`src/rtl/arb_pkg.sv`:
```
// Shared types and helpers for the round-robin hold arbiter.
// Width helpers keep the port and counter widths consistent between the top and the selector.
package arb_pkg;

   localparam int MAX_N     = 16;
   localparam int MAX_IDX_W = 4;

   typedef enum logic {
      IDLE = 1'b0,
      BUSY = 1'b1
   } arb_state_t;

   function automatic int idx_width(input int n);
      return (n > 1) ? $clog2(n) : 1;
   endfunction

   // Wide enough to hold MAX_HOLD-1 without wrapping.
   function automatic int cnt_width(input int max_hold);
      return $clog2(max_hold) + 1;
   endfunction

   function automatic logic [MAX_IDX_W-1:0] onehot_to_idx(input logic [MAX_N-1:0] onehot);
      logic [MAX_IDX_W-1:0] idx;
      idx = '0;
      for (int i = 0; i < MAX_N; i++) begin
         if (onehot[i]) idx = idx | MAX_IDX_W'(i);
      end
      return idx;
   endfunction

endpackage

```
`src/rtl/rr_priority_select.sv`:
```
// Combinational round-robin pick: first eligible request at or after ptr, wrapping modulo N.
// Eligible requests are rotated down by ptr, the lowest set bit is isolated, then rotated back.
module rr_priority_select
   import arb_pkg::*;
#(
   parameter  int N  = 4,
   localparam int PW = idx_width(N)
) (
   input  logic [N-1:0]  req,
   input  logic [N-1:0]  mask,
   input  logic [PW-1:0] ptr,
   output logic [N-1:0]  grant,
   output logic          found
);

   logic [N-1:0]   elig;
   logic [2*N-1:0] rot_dbl;
   logic [N-1:0]   rot;
   logic [N-1:0]   pick_rot;
   logic [2*N-1:0] back_dbl;

   always_comb begin
      elig     = req & ~mask;
      rot_dbl  = {elig, elig} >> ptr;
      rot      = rot_dbl[N-1:0];
      pick_rot = rot & (-rot);
      back_dbl = {pick_rot, pick_rot} << ptr;
      grant    = back_dbl[2*N-1:N];
      found    = |rot;
   end

endmodule

```
`src/rtl/rr_hold_arbiter.sv`:
```
// Round-robin arbiter with grant hold: the holder keeps GNT while it requests,
// but is rotated out after MAX_HOLD cycles whenever someone else is waiting.
module rr_hold_arbiter
   import arb_pkg::*;
#(
   parameter  int N        = 4,
   parameter  int MAX_HOLD = 4,
   localparam int IDW      = idx_width(N),
   localparam int HW       = cnt_width(MAX_HOLD)
) (
   input  logic           clk,
   input  logic           rst,
   input  logic [N-1:0]   REQ,
   output logic [N-1:0]   GNT,
   output logic           GNT_VALID,
   output logic [IDW-1:0] GNT_ID
);

   arb_state_t     state, state_n;
   logic [IDW-1:0] ptr, ptr_n;
   logic [HW-1:0]  hold_cnt, hold_n;
   logic [N-1:0]   gnt_n;
   logic [IDW-1:0] next_after_holder;
   logic [N-1:0]   sel_mask;
   logic [IDW-1:0] sel_ptr;
   logic [N-1:0]   sel_gnt;
   logic           sel_found;
   logic           holder_req;

   // While busy the holder is masked and the search starts just past it.
   always_comb begin
      next_after_holder = (GNT_ID == IDW'(N - 1)) ? '0 : GNT_ID + 1'b1;
      sel_mask          = (state == BUSY) ? GNT : '0;
      sel_ptr           = (state == BUSY) ? next_after_holder : ptr;
   end

   rr_priority_select #(.N(N)) u_select (
      .req   (REQ),
      .mask  (sel_mask),
      .ptr   (sel_ptr),
      .grant (sel_gnt),
      .found (sel_found)
   );

   // NOTE: every variable written here is defaulted first, so no path can infer a latch.
   always_comb begin
      state_n    = state;
      ptr_n      = ptr;
      hold_n     = hold_cnt;
      gnt_n      = GNT;
      holder_req = |(REQ & GNT);
      case (state)
         IDLE: begin
            if (sel_found) begin
               gnt_n   = sel_gnt;
               state_n = BUSY;
               hold_n  = '0;
            end
         end
         BUSY: begin
            if (!holder_req) begin
               ptr_n   = next_after_holder;
               hold_n  = '0;
               gnt_n   = sel_gnt;
               state_n = sel_found ? BUSY : IDLE;
            end else if (hold_cnt == HW'(MAX_HOLD - 1)) begin
               hold_n = '0;
               if (sel_found) begin
                  gnt_n = sel_gnt;
                  ptr_n = next_after_holder;
               end
            end else begin
               hold_n = hold_cnt + 1'b1;
            end
         end
         default: state_n = IDLE;
      endcase
   end

   // NOTE: sequential state uses non-blocking assignments only; the combinational blocks above use blocking.
   always_ff @(posedge clk or posedge rst) begin
      if (rst) begin
         state     <= IDLE;
         ptr       <= '0;
         hold_cnt  <= '0;
         GNT       <= '0;
         GNT_VALID <= 1'b0;
         GNT_ID    <= '0;
      end else begin
         state     <= state_n;
         ptr       <= ptr_n;
         hold_cnt  <= hold_n;
         GNT       <= gnt_n;
         GNT_VALID <= |gnt_n;
         GNT_ID    <= IDW'(onehot_to_idx(MAX_N'(gnt_n)));
      end
   end

endmodule

```
`config.mk`:
```
export PLATFORM = ihp-sg13g2
export DESIGN_NAME = rr_hold_arbiter
export DESIGN_NICKNAME = d
export VERILOG_FILES = /design/src/rtl/arb_pkg.sv /design/src/rtl/rr_priority_select.sv /design/src/rtl/rr_hold_arbiter.sv
export SDC_FILE = /design/constraint.sdc
export NUM_CORES = 1
export LEC_CHECK = 0
export BUFFER_PORTS_ARGS = -buffer_cell sg13g2_buf_4
export CAP_MARGIN = 10
export CORE_AREA = 20 20 83 86
export CTS_BUF_LIST = sg13g2_buf_8
export DETAILED_ROUTE_END_ITERATION = 6
export DIE_AREA = 0 0 103 106
export REMOVE_ABC_BUFFERS = 1
export SLEW_MARGIN = 30
export SYNTH_ARGS = -nofsm -noshare
export SYNTH_HDL_FRONTEND = slang
export SYNTH_SLANG_ARGS = --single-unit
export TNS_END_PERCENT = 100
```
`constraint.sdc`:
```
create_clock -name clk -period 3.3 [get_ports clk]
set_clock_uncertainty 0.2 [all_clocks]
set_input_delay 0.165 -clock clk [delete_from_list [all_inputs] [get_ports clk]]
set_output_delay 0.165 -clock clk [all_outputs]
set_load 0.01 [all_outputs]
```
# Word level (Yosys, flattened, before mapping)
# Index checks and enable logic that the tools add are counted.
[totals]
regBits = 13
in_bits = 6
elab_cells = 45
[op_classes]
n_addsub = 3
n_eq_ne = 5
n_shift = 2
muxes = 20
n_bitwise = 5
n_reduce_logical = 4
[ops]
columns = ["op", "n"]
rows = [
  ["$mux W4", 4],
  ["$mux W2", 7],
  ["$and A4 B4 Y4", 3],
  ["$reduce_or A4 Y1", 3],
  ["$mux W3", 3],
  ["$pmux W4 S2", 1],
  ["$shl A8 B2 Y8", 1],
  ["$shr A8 B2 Y4", 1],
  ["$pmux W3 S2", 1],
  ["$ne A2 B2 Y1 const B", 2],
  ["$neg A4 Y4", 1],
  ["$not A4 Y4", 1],
  ["$add A3 B1 Y3 const B", 1],
  ["$eq A3 B2 Y1 const B", 1],
  ["$mux W1", 3],
  ["$reduce_and A3 Y1", 1],
  ["$add A2 B1 Y2 const B", 1],
  ["$eq A2 B2 Y1 const B", 1],
  ["$ne A2 B1 Y1 const B", 1],
  ["$pmux W1 S2", 1],
  ["$not A1 Y1", 1],
]

# Longest topological paths before layout
# Gate-level depths: netlist (run 1).
[depth]
depth_word = 14
ltp_mapped = 8
ltp_nobuf = 6

# Modules after synthesis
# A second synthesis (run 1) with hierarchy kept.
[hier_totals]
cells_unflattened = 96
area_unflattened_um2 = 1482.2
[modules_own_cells]
columns = ["module", "n_inst", "cells_each", "area_per_inst_um2", "seq_area_each_um2"]
rows = [
  ["rr_hold_arbiter", 1, 72, 1248.2, 636.9],
  ["rr_priority_select", 1, 24, 234.0, 0.0],
]

# Least setup slack after synthesis (run 1)
# Ideal clock, no wire load.
[synth_timing]
kind = "register to register"
startpoint = "register GNT[2]"
endpoint = "register ptr[0]"
arrival_ns = 0.933
required_time_ns = 2.978
path_slack_ns = 2.045
path_stages_with_launch = 7
synth_period_minus_slack_ns = 1.255
cell_sequence = "dfrbpq_1 > nand2_1 > a22oi_1 > and2_1 > nor2_1 > o21ai_1 > mux2_1"
[synth_via]
elab_chain_len = 7
[synth_lines]
columns = ["element", "line_no", "text"]
rows = [
  ["start: declaration", "rr_hold_arbiter.sv:14", "output logic [N-1:0] GNT,"],
  ["start signal: assignment", "rr_hold_arbiter.sv:93", "GNT <= gnt_n;"],
  ["$mux W4", "rr_hold_arbiter.sv:33", "sel_mask = (state == BUSY) ? GNT : '0;"],
  ["$not A4 Y4", "rr_priority_select.sv:23", "elig = req & ~mask;"],
  ["$and A4 B4 Y4", "rr_priority_select.sv:23", ""],
  ["$shr A8 B2 Y4", "rr_priority_select.sv:24", "rot_dbl = {elig, elig} >> ptr;"],
  ["$reduce_or A4 Y1", "rr_priority_select.sv:29", "found = |rot;"],
  ["$ne A2 B2 Y1 (no line)", "--", ""],
  ["$reduce_and A3 Y1 (no line)", "--", ""],
  ["end signal: assignment", "rr_hold_arbiter.sv:91", "ptr <= ptr_n;"],
  ["end: declaration", "rr_hold_arbiter.sv:20", "logic [IDW-1:0] ptr, ptr_n;"],
]
# Several ways; a longest one is shown, not always the timed one.
# A chain may end at the register's enable or synchronous reset.

# Worst setup path after layout (run 1)
[layout_timing]
startpoint = "register state"
endpoint = "register GNT_VALID"
[layout_via]
elab_chain_len = 12
[layout_lines]
columns = ["element", "line_no", "text"]
rows = [
  ["start: declaration", "rr_hold_arbiter.sv:19", "arb_state_t state, state_n;"],
  ["start signal: assignment", "rr_hold_arbiter.sv:90", "state <= state_n;"],
  ["$mux W4", "rr_hold_arbiter.sv:33", ""],
  ["$not A4 Y4", "rr_priority_select.sv:23", ""],
  ["$and A4 B4 Y4", "rr_priority_select.sv:23", ""],
  ["$shr A8 B2 Y4", "rr_priority_select.sv:24", ""],
  ["$neg A4 Y4", "rr_priority_select.sv:26", "pick_rot = rot & (-rot);"],
  ["$and A4 B4 Y4", "rr_priority_select.sv:26", ""],
  ["$shl A8 B2 Y8", "rr_priority_select.sv:27", "back_dbl = {pick_rot, pick_rot} << ptr;"],
  ["$mux W4", "rr_hold_arbiter.sv:54, rr_hold_arbiter.sv:68", ""],
  ["$mux W4", "rr_hold_arbiter.sv:66", "end else if (hold_cnt == HW'(MAX_HOLD - 1)) begin"],
  ["$mux W4", "rr_hold_arbiter.sv:61", "if (!holder_req) begin"],
  ["$pmux W4 S2 *", "rr_hold_arbiter.sv:52", "case (state)"],
  ["$reduce_or A4 Y1 *", "rr_hold_arbiter.sv:94", "GNT_VALID <= |gnt_n;"],
  ["end signal: assignment", "rr_hold_arbiter.sv:94", ""],
  ["end: declaration", "rr_hold_arbiter.sv:15", "output logic GNT_VALID,"],
]
# Every way passes the cells marked *; elsewhere a longest branch is shown, timed or not.

==> results of run 1 <==
worst max-delay path, cell delays in order (launching register included):
cell and delay [ns]:
dfrbpq_1 0.21, buf_1 0.15, buf_1 0.17, buf_1 0.17
mux2_1 0.19, a221oi_1 0.15, nor2b_2 0.17, o21ai_1 0.10
nand4_1 0.06
cell families after synthesis:
logic type	count (synthesis)
simple gates	47
compound gates	34
flops	13
buf+inv	11
mux	3
xor+xnor	2
per-layer routing:
metal | up-vias | part of all wire
Metal3 | 14 | 0.45
Metal4 | 0 | 0.020
Metal5 | - | 0
Metal1 | 443 | -
Metal2 | 380 | 0.53
worst max path at each step:
| stage | slack, ns | start | to |
|---|---|---|---|
| after floorplan | 1.86 | state$_DFF_PP0_ | ptr[0]$_DFFE_PP0P_ |
| after global placement | 1.69 | state$_DFF_PP0_ | GNT_VALID$_DFF_PP0_ |
| after detailed placement | 1.65 | state$_DFF_PP0_ | GNT_VALID$_DFF_PP0_ |
| after CTS | 1.63 | state$_DFF_PP0_ | GNT_VALID$_DFF_PP0_ |
| after global routing | 1.47 | state$_DFF_PP0_ | GNT_VALID$_DFF_PP0_ |
| final | 1.61 | state$_DFF_PP0_ | GNT_VALID$_DFF_PP0_ |
registers in the layout, indices dropped and copies added (netlist names):
| signal | count |
|---|---|
| GNT | 4 |
| GNT_ID | 2 |
| hold_cnt | 3 |
| ptr | 2 |
| state | 1 |
| GNT_VALID | 1 |
placed cells by master (no fill, tap or decap):
cell / count
dfrbpq_1: 13
nand2_1: 13
buf_4: 12
inv_1: 10
o21ai_1: 10
a21oi_1: 10
a22oi_1: 9
nand2b_1: 6
buf_1: 6
nand3b_1: 5
nor2b_1: 5
and2_1: 4
nor2_1: 3
mux2_1: 3
nand3_1: 3
a21o_1: 3
buf_8: 3
xnor2_1: 2
a221oi_1: 2
nand4_1: 2
nor2b_2: 1
nand2_2: 1
or2_2: 1
and4_1: 1
or3_1: 1
or2_1: 1
area by class of cell:
| type | instances | share of cell area |
|---|---|---|
| Multi-Input combinational cell | 86 | 0.4690 |
| Sequential cell | 13 | 0.3451 |
| Timing Repair Buffer | 18 | 0.1180 |
| Clock buffer | 3 | 0.03835 |
| Inverter | 9 | 0.02655 |
| Clock inverter | 1 | 0.002950 |
synth_stat cells:
cell type  instances  area share
o21ai_1           10       0.057
xnor2_1            2       0.018
nand2_2            1      0.0069
nand4_1            2       0.014
dfrbpq_1          13        0.40
and2_1             4       0.023
nand3b_1           5       0.040
buf_4              1      0.0091
a221oi_1           2       0.018
nor2b_2            1      0.0080
nand3_1            3       0.017
nand2b_1           6       0.034
nand2_1           13       0.059
buf_8              1       0.015
or3_1              1      0.0080
nor2b_1            5       0.029
a21o_1             3       0.024
or2_2              1      0.0069
or2_1              1      0.0057
and4_1             1      0.0091
a22oi_1            9       0.061
a21oi_1           10       0.057
nor2_1             3       0.014
inv_1              9       0.031
mux2_1             3       0.034
power by group:
part,total [mW],switching (mW),internal (mW)
Sequential,0.359,0.0552,0.303
Combinational,0.328,0.165,0.163
Clock,0.102,0.0345,0.0679
==> flow_summary.ini, run 1 <==
[sta]
tightest_slew_ns = 0.2264
fin_tns_setup_ns = 0
setup_slack_ns = 1.610
setup_violations = 0
finalCritPeriodShare = 0.5123
timing.final.hold_violations = 0
relSlewSlack = 0.9097
fin_crit_ns = 1.690
drv_fanout = 0
max_freq_mhz = 591.6
grt_setup_unrepaired = false
fin_hold_ws_ns = 0.07113
slew_viol_final = 0

[drt]
drt_wl_total_um = 3027
vias = 837
dr_wl_metal3_um = 1361
dr.pass1.iters = 4
drtIter0Drc = 77
viasPerCell = 6.438
drc_errors = 0
metal2Wirelength_um = 1603
metal4WireLength_um = 62
wl_per_cell_um = 23.28
antenna_left = 0

[worst_setup_path]
crit_type = flip-flop to flip-flop
reg2reg_from = state$_DFF_PP0_
rr_worst_depth = 8
reg2reg_slack_ns = 1.61
crit_fanout = 7
end_kind = flip-flop
cp.required_ns = 3.10
worstPathArrival_ns = 1.49
startpoint_type = flip-flop
r2r-end = GNT_VALID$_DFF_PP0_

[power_and_ir_drop]
power_mw = 0.7889
irDropWorstVdd_mv = 2.789
power.density_mw_per_mm2 = 427.6
p_leak_nw = 129.9

[floorplan]
fp.dieH_um = 106
tapCellCount = 0
die_x_um = 103
dieArea_mm2 = 0.01092
rows = 16
fp.coreArea_mm2 = 0.003774
ioPinCount = 13
initial_utilization = 0.4212

[job]
cap_violations = 0

[layout]
syn2layout_area_growth_pct = 16.10
drive_above_1_share = 0.1385
finalInstanceArea_mm2 = 0.001845
antenna_cells = 0
ff_latch_area_um2 = 636.9
multi_input_area_um2 = 865.5
instances_no_fill = 130
fillCellCount = 232
final_nets = 137
finish.utilization = 0.4889

[global_routing]
grtUsageTotal = 0.04075
grt_pass1_wl_um = 4874
grt_max_degree = 9
busiest_layer = Metal2
use_metal3 = 0.06386
grt_util_metal2 = 0.1053
overflow = 0
grt_pass1_vias = 802
use_metal4 = 0
antenna_found_initial = 0

[clock_network]
h-tree-depth = 1
clockBufferDepth = 2
cts_buffers = 3
postCtsSetupRepairBufs = 0
insertion_delay_ns = 0.12
ctsHoldBuffers = 0
cts_tree = done
cts_root_buf = buf_8
cts_resized = 0
clock-sinks = 13
path_clk_slew_ns = 0.03

[synthesis]
synth-xor-area-share = 0.01827
synth_comb_area_leader = simple AND/OR/NAND/NOR gates
synth_compound_area_frac = 0.2179
ys_ff_latch = 13
synth_mux_area_frac = 0.03425
yosysUniqueCellTypes = 25
synth_warnings = 1
syn_area_per_cell_um2 = 14.45
yosysSeqAreaShare = 0.4008
yosys.area_share.simple = 0.2740
syn_area_mm2 = 0.001589
synthCells = 110

[hold_path]
min_from = hold_cnt[2]$_DFFE_PP0P_
hold_end = hold_cnt[2]$_DFFE_PP0P_
hp-class = flip-flop to flip-flop
min_path_cells = 1

[place]
gp_congestion = 0.4717
portBuffers = 12
placed_area_mm2 = 0.001769
place_ws_ns = 1.649
dp_cells = 126
dp_hpwl_um = 2422

[status]
outcome = complete, no violations
Power figures use the tool's default switching activity.
==> run 2, diff against run 1 <==
--- a/config.mk
+++ b/config.mk
@@ -5,12 +5,14 @@
 export SDC_FILE = /design/constraint.sdc
 export NUM_CORES = 1
 export LEC_CHECK = 0
+export ABC_AREA = 1
 export BUFFER_PORTS_ARGS = -buffer_cell sg13g2_buf_4
 export CAP_MARGIN = 10
 export CORE_AREA = 20 20 83 86
 export CTS_BUF_LIST = sg13g2_buf_8
 export DETAILED_ROUTE_END_ITERATION = 6
 export DIE_AREA = 0 0 103 106
+export PLACE_DENSITY = 0.68
 export REMOVE_ABC_BUFFERS = 1
 export SLEW_MARGIN = 30
 export SYNTH_ARGS = -nofsm -noshare
==> constraint.sdc (replaced) <==
create_clock -name clk -period 1.7 [get_ports clk]
set_clock_uncertainty 0.2 [all_clocks]
set_input_delay 0.085 -clock clk [delete_from_list [all_inputs] [get_ports clk]]
set_output_delay 0.085 -clock clk [all_outputs]
set_load 0.01 [all_outputs]
==> flow_summary.ini, run 2 <==
[clock_network]
insertion_delay_ns = 0.13
cts_buffers = 3
h-tree-depth = 1
ctsHoldBuffers = 0
cts_root_buf = buf_8
cts_tree = done
clock-sinks = 13
clockBufferDepth = 2
path_clk_slew_ns = 0.03

[synthesis]
yosysUniqueCellTypes = 21
synth.most_common_cell = nand2_1
synth_top_flop_cell = dfrbpq_1
ys_ff_latch = 13
syn_area_per_cell_um2 = 11.48
yosys.area_share.simple = 0.4976
synth_compound_area_frac = 0.07081
synth_top_area_share = 0.3404
synth_common_cells = nand2_1 (68), nor2_1 (17), inv_1 (15), dfrbpq_1 (13), nand2_2 (9)
yosysSeqAreaShare = 0.3404
syn_area_mm2 = 0.001871
synth_top_area_cell = dfrbpq_1
synth_mux_area_frac = 0
synth_warnings = 1
synth-xor-area-share = 0.007759
synthTopCellsByArea = dfrbpq_1 (34%), nand2_1 (26%), nor2_1 (6.6%), nand2_2 (5.2%), inv_1 (4.4%)
synth_comb_area_leader = simple AND/OR/NAND/NOR gates
synthCells = 163

[place]
dp_hpwl_um = 2901
dp_cells = 187
gp_congestion = 0.4799
place_ws_ns = -0.05552
portBuffers = 12

[hold_path]
hp-class = flip-flop to flip-flop

[layout]
drive_above_1_share = 0.2899
reg_top3 = GNT: 4 flops, hold_cnt: 3 flops
final_common_cell = nand2_1
fillCellCount = 217
regMostFlops = GNT
ff_latch_area_um2 = 640.5
syn2layout_area_growth_pct = 28.42
finish.utilization = 0.6365
instances_no_fill = 207
final_nets = 214
antenna_cells = 0
final_cell_mix = nand2_1 (50), buf_1 (28), nand2_2 (27), nor2_1 (16), inv_1 (14)
largest_reg_flops = 4
multi_input_area_mm2 = 0.001159

[status]
outcome = complete, no violations

[drt]
wl_per_cell_um = 18.66
dr.pass1.iters = 4
drtIter0Drc = 43
antenna_left = 0
viasPerCell = 5.469
drc_errors = 0
drt_wl_total_um = 3862
vias = 1132

[global_routing]
grt_max_degree = 9
grtUsageTotal = 0.04990
grt_pass1_vias = 1004
grt_pass1_wl_um = 6127
antenna_found_initial = 0
overflow = 0

[sta]
timing.final.hold_violations = 0
finalCritPeriodShare = 0.9734
fin_crit_ns = 1.655
setup_slack_ns = 0.04530
drv_fanout = 0
relSlewSlack = 0.9163
fin_hold_ws_ns = 0.07704
setup_violations = 0
max_freq_mhz = 604.3
grt_setup_unrepaired = true
slew_viol_final = 0
tightest_slew_ns = 0.2099

[worst_setup_path]
startpoint_type = flip-flop
reg2reg_slack_ns = 0.05
critPathLaunch = state$_DFF_PP0_
cp.required_ns = 1.51
crit_type = flip-flop to flip-flop
endpoint = GNT_VALID$_DFF_PP0_
worstPathArrival_ns = 1.46
rr_worst_depth = 14
end_kind = flip-flop
crit_fanout = 8
r2r-end = GNT_VALID$_DFF_PP0_
reg2reg_from = state$_DFF_PP0_

[floorplan]
tapCellCount = 0
fp.coreArea_mm2 = 0.003774
die_x_um = 103
initial_utilization = 0.4957
dieArea_mm2 = 0.01092
fp.dieH_um = 106
rows = 16
ioPinCount = 13

[job]
cap_violations = 0
==> run 2: cell types whose count changed in the layout (fill, tap and decap cells not counted), moves of 5 or more <==
cell,change
a22oi_1,-9
o21ai_1,-5
nand2b_1,-6
nand2_1,+37
nor2_1,+13
nand2_2,+26
buf_1,+22
==> run 2: per-stage QoR <==
stage | instance area, um2 | TNS, ns
3_3_place_gp | 2096 | -0.004621
2_1_floorplan | 1804 | -0.08332
6_report | 2402 | 0
5_1_grt | 2402 | -0.4055
3_5_place_dp | 2096 | -0.1075
4_1_cts | 2197 | 0
==> run 2: area by class of cell <==
class / count / share of cell area
multi-input combinational: 130 / 0.4826
timing repair buffer: 44 / 0.1805
clock buffer: 3 / 0.02946
inverter: 16 / 0.03852
sequential: 13 / 0.2666
clock inverter: 1 / 0.002266
==> run 2: repair_timing <==
item                                    in CTS  in global routing
resized for setup                            4                 27
setup buffers                                2                 14
gates cloned                                 0                  0
pin swaps                                    0                 10
endpoints found under the setup margin       3                 11
==> run 2: cell families (layout without fill, tap and decap cells) <==
group / Yosys count / count (layout)
compound gates: 14 / 14
xor+xnor: 1 / 1
buf+inv: 20 / 64
flops: 13 / 13
simple gates: 115 / 115
==> run 2: per-layer routing <==
metal / GRT usage / routed length (um)
Metal4: 0 / 86
Metal2: 0.1499 / 2334
Metal5: 0 / 0
Metal3: 0.06320 / 1441
==> run 2: worst min-delay path by stage <==
| stage | start | to | cells after the start |
|---|---|---|---|
| final | hold_cnt[2]$_DFFE_PP0P_ | hold_cnt[2]$_DFFE_PP0P_ | 1 |
| after global routing | hold_cnt[2]$_DFFE_PP0P_ | hold_cnt[2]$_DFFE_PP0P_ | 1 |
| after CTS | hold_cnt[2]$_DFFE_PP0P_ | hold_cnt[2]$_DFFE_PP0P_ | 1 |
| after detailed placement | hold_cnt[2]$_DFFE_PP0P_ | hold_cnt[2]$_DFFE_PP0P_ | 1 |
| after global placement | hold_cnt[2]$_DFFE_PP0P_ | hold_cnt[2]$_DFFE_PP0P_ | 1 |
| after floorplan | GNT_VALID$_DFF_PP0_ | GNT_VALID | 0 |
==> run 2: critical path, cell delays in order (launching register included) <==
cell and delay (ns):
dfrbpq_2 0.21, buf_1 0.09, nand2_2 0.05, nand2_2 0.10, nand2_1 0.07, nand2_1 0.05, nand2_1 0.05, o21ai_1 0.06
buf_1 0.14, nand3b_1 0.12, nand3_1 0.09, nand2_1 0.08, nand2_2 0.08, nor2_2 0.08, nand2_2 0.05
Power of run 2 is left out: the tool's default activity adds up to more than one toggle a clock period on the data nets, which glitch-free logic cannot reach.
==> run 3, diff against run 2 <==
==> constraint.sdc (replaced) <==
create_clock -name clk -period 1.7 [get_ports clk]
set_clock_uncertainty 0.2 [all_clocks]
set_input_delay 0.34 -clock clk [delete_from_list [all_inputs] [get_ports clk]]
set_output_delay 0.34 -clock clk [all_outputs]
set_load 0.01 [all_outputs]
==> flow_summary.ini, run 3 (synthesized netlist as in run 2, its figures left out) <==
[worst_setup_path]
worst_path_most_repeated_cell = nand2_2
startpoint_type = flip-flop
path_cells = buf_8 > buf_16 > a21oi_2 > inv_2 > nand2_2 > nand2_2 > o21ai_1 > inv_1 > nand3_1 > inv_1 > nor2_2 > nor2b_1 > nand2_1 > nand2_2 > nor2_1 > nand2_1
reg2reg_from = state$_DFF_PP0_
crit_type = flip-flop to flip-flop
worstPathArrival_ns = 1.48
path_delay_family = simple AND/OR/NAND/NOR gates
r2r-end = GNT_VALID$_DFF_PP0_
critPathSlowestCell = dfrbpq_2
crit_fanout = 8
reg2reg_slack_ns = 0.03
rr_worst_depth = 16
path_buf_inv = 5
end_kind = flip-flop
cp.required_ns = 1.51
cpPeakStageDelay_ns = 0.21

[status]
outcome = complete, no violations

[job]
cap_violations = 0

[place]
dp_cells = 191
dp_hpwl_um = 2792
portBuffers = 12
gp_congestion = 0.4773

[sta]
setup_violations = 0
grt_setup_unrepaired = true
max_freq_mhz = 598.5
slew_viol_final = 0
timing.final.hold_violations = 0
tightest_slew_ns = 0.2021
finalCritPeriodShare = 0.9829
fin_crit_ns = 1.671
relSlewSlack = 0.9194
drv_fanout = 0

[drt]
drc_errors = 0
drtIter0Drc = 61
drt_wl_total_um = 3521
wl_per_cell_um = 16.85
dr.pass1.iters = 4
antenna_left = 0
vias = 1102
viasPerCell = 5.273

[layout]
regMostFlops = GNT
final_nets = 216
reg_top3 = GNT: 4 flops, hold_cnt: 3 flops
instances_no_fill = 209
syn2layout_area_growth_pct = 36.08
largest_reg_flops = 4
antenna_cells = 0
drive_above_1_share = 0.3684
final_cell_mix = nand2_1 (44), nand2_2 (33), buf_1 (27), inv_1 (14), nor2_1 (13)
final_common_cell = nand2_1
finish.utilization = 0.6745

[floorplan]
ioPinCount = 13
initial_utilization = 0.4957
dieArea_mm2 = 0.01092
die_x_um = 103
fp.dieH_um = 106
rows = 16
tapCellCount = 0
fp.coreArea_mm2 = 0.003774

[hold_path]
min_from = hold_cnt[2]$_DFFE_PP0P_
hold_end = hold_cnt[2]$_DFFE_PP0P_
min_path_cells = 1
hp-class = flip-flop to flip-flop

[clock_network]
clockBufferDepth = 2
cts_buffers = 3
clock-sinks = 13
cts_root_buf = buf_8
insertion_delay_ns = 0.12
path_clk_slew_ns = 0.03
h-tree-depth = 1
ctsHoldBuffers = 0
cts_tree = done

[global_routing]
antenna_found_initial = 0
grt_pass1_vias = 1024
overflow = 0
grt_pass1_wl_um = 5572
grtUsageTotal = 0.04470
grt_max_degree = 9
[run 3: changes by cell type in the layout (fill, tap and decap cells not counted), sizes merged]
cell | previous run | this run
buf | 47 | 49
[run 3: stage by stage]
| stage | hold WS [ns] | setup slack [ns] | setup TNS, ns | area [um2] |
|---|---|---|---|---|
| finish | 0.07504 | 0.02903 | 0 | 2546 |
| CTS | 0.08051 | 0.03679 | 0 | 2244 |
| floorplan | 0.05769 | -0.03129 | -0.08332 | 1804 |
| global placement | 0.07214 | 0.02472 | 0 | 2159 |
| detailed placement | 0.07050 | -0.01431 | -0.02266 | 2159 |
| global route | 0.09132 | -0.08577 | -0.4261 | 2546 |
[run 3: layer usage]
layer	GRT usage	up-vias	routed length [um]	part of all wire
Metal1	-	607	-	-
Metal2	0.1209	477	2012	0.57
Metal3	0.06616	18	1443	0.41
Metal4	0	0	65	0.018
Metal5	0	-	0	0
[run 3: repair_timing]
item                       in CTS  in global routing
resized for setup               1                 45
setup buffers                   1                 13
setup endpoints to repair       1                 12
pin swaps                       0                 19
[run 3: layout make-up]
cell class / count / area (um2)
Multi-Input combinational cell: 130 / 1219
Timing Repair Buffer: 46 / 513.5
Sequential cell: 13 / 640.5
Clock buffer: 3 / 70.76
Clock inverter: 1 / 5.443
Inverter: 16 / 96.16
Fill cell: 187 / 1228
[run 3: worst max-delay path by stage]
stage | from | endpoint | slack, ns | cells after the start
floorplan | state$_DFF_PP0_ | GNT_VALID$_DFF_PP0_ | -0.03 | 16
global placement | REQ[1] | GNT_VALID$_DFF_PP0_ | 0.02 | 16
detailed placement | REQ[1] | GNT_VALID$_DFF_PP0_ | -0.01 | 16
CTS | state$_DFF_PP0_ | ptr[1]$_DFFE_PP0P_ | 0.04 | 15
global route | state$_DFF_PP0_ | GNT_VALID$_DFF_PP0_ | -0.09 | 16
finish | state$_DFF_PP0_ | GNT_VALID$_DFF_PP0_ | 0.03 | 16
Power of run 3 is left out for the same reason.
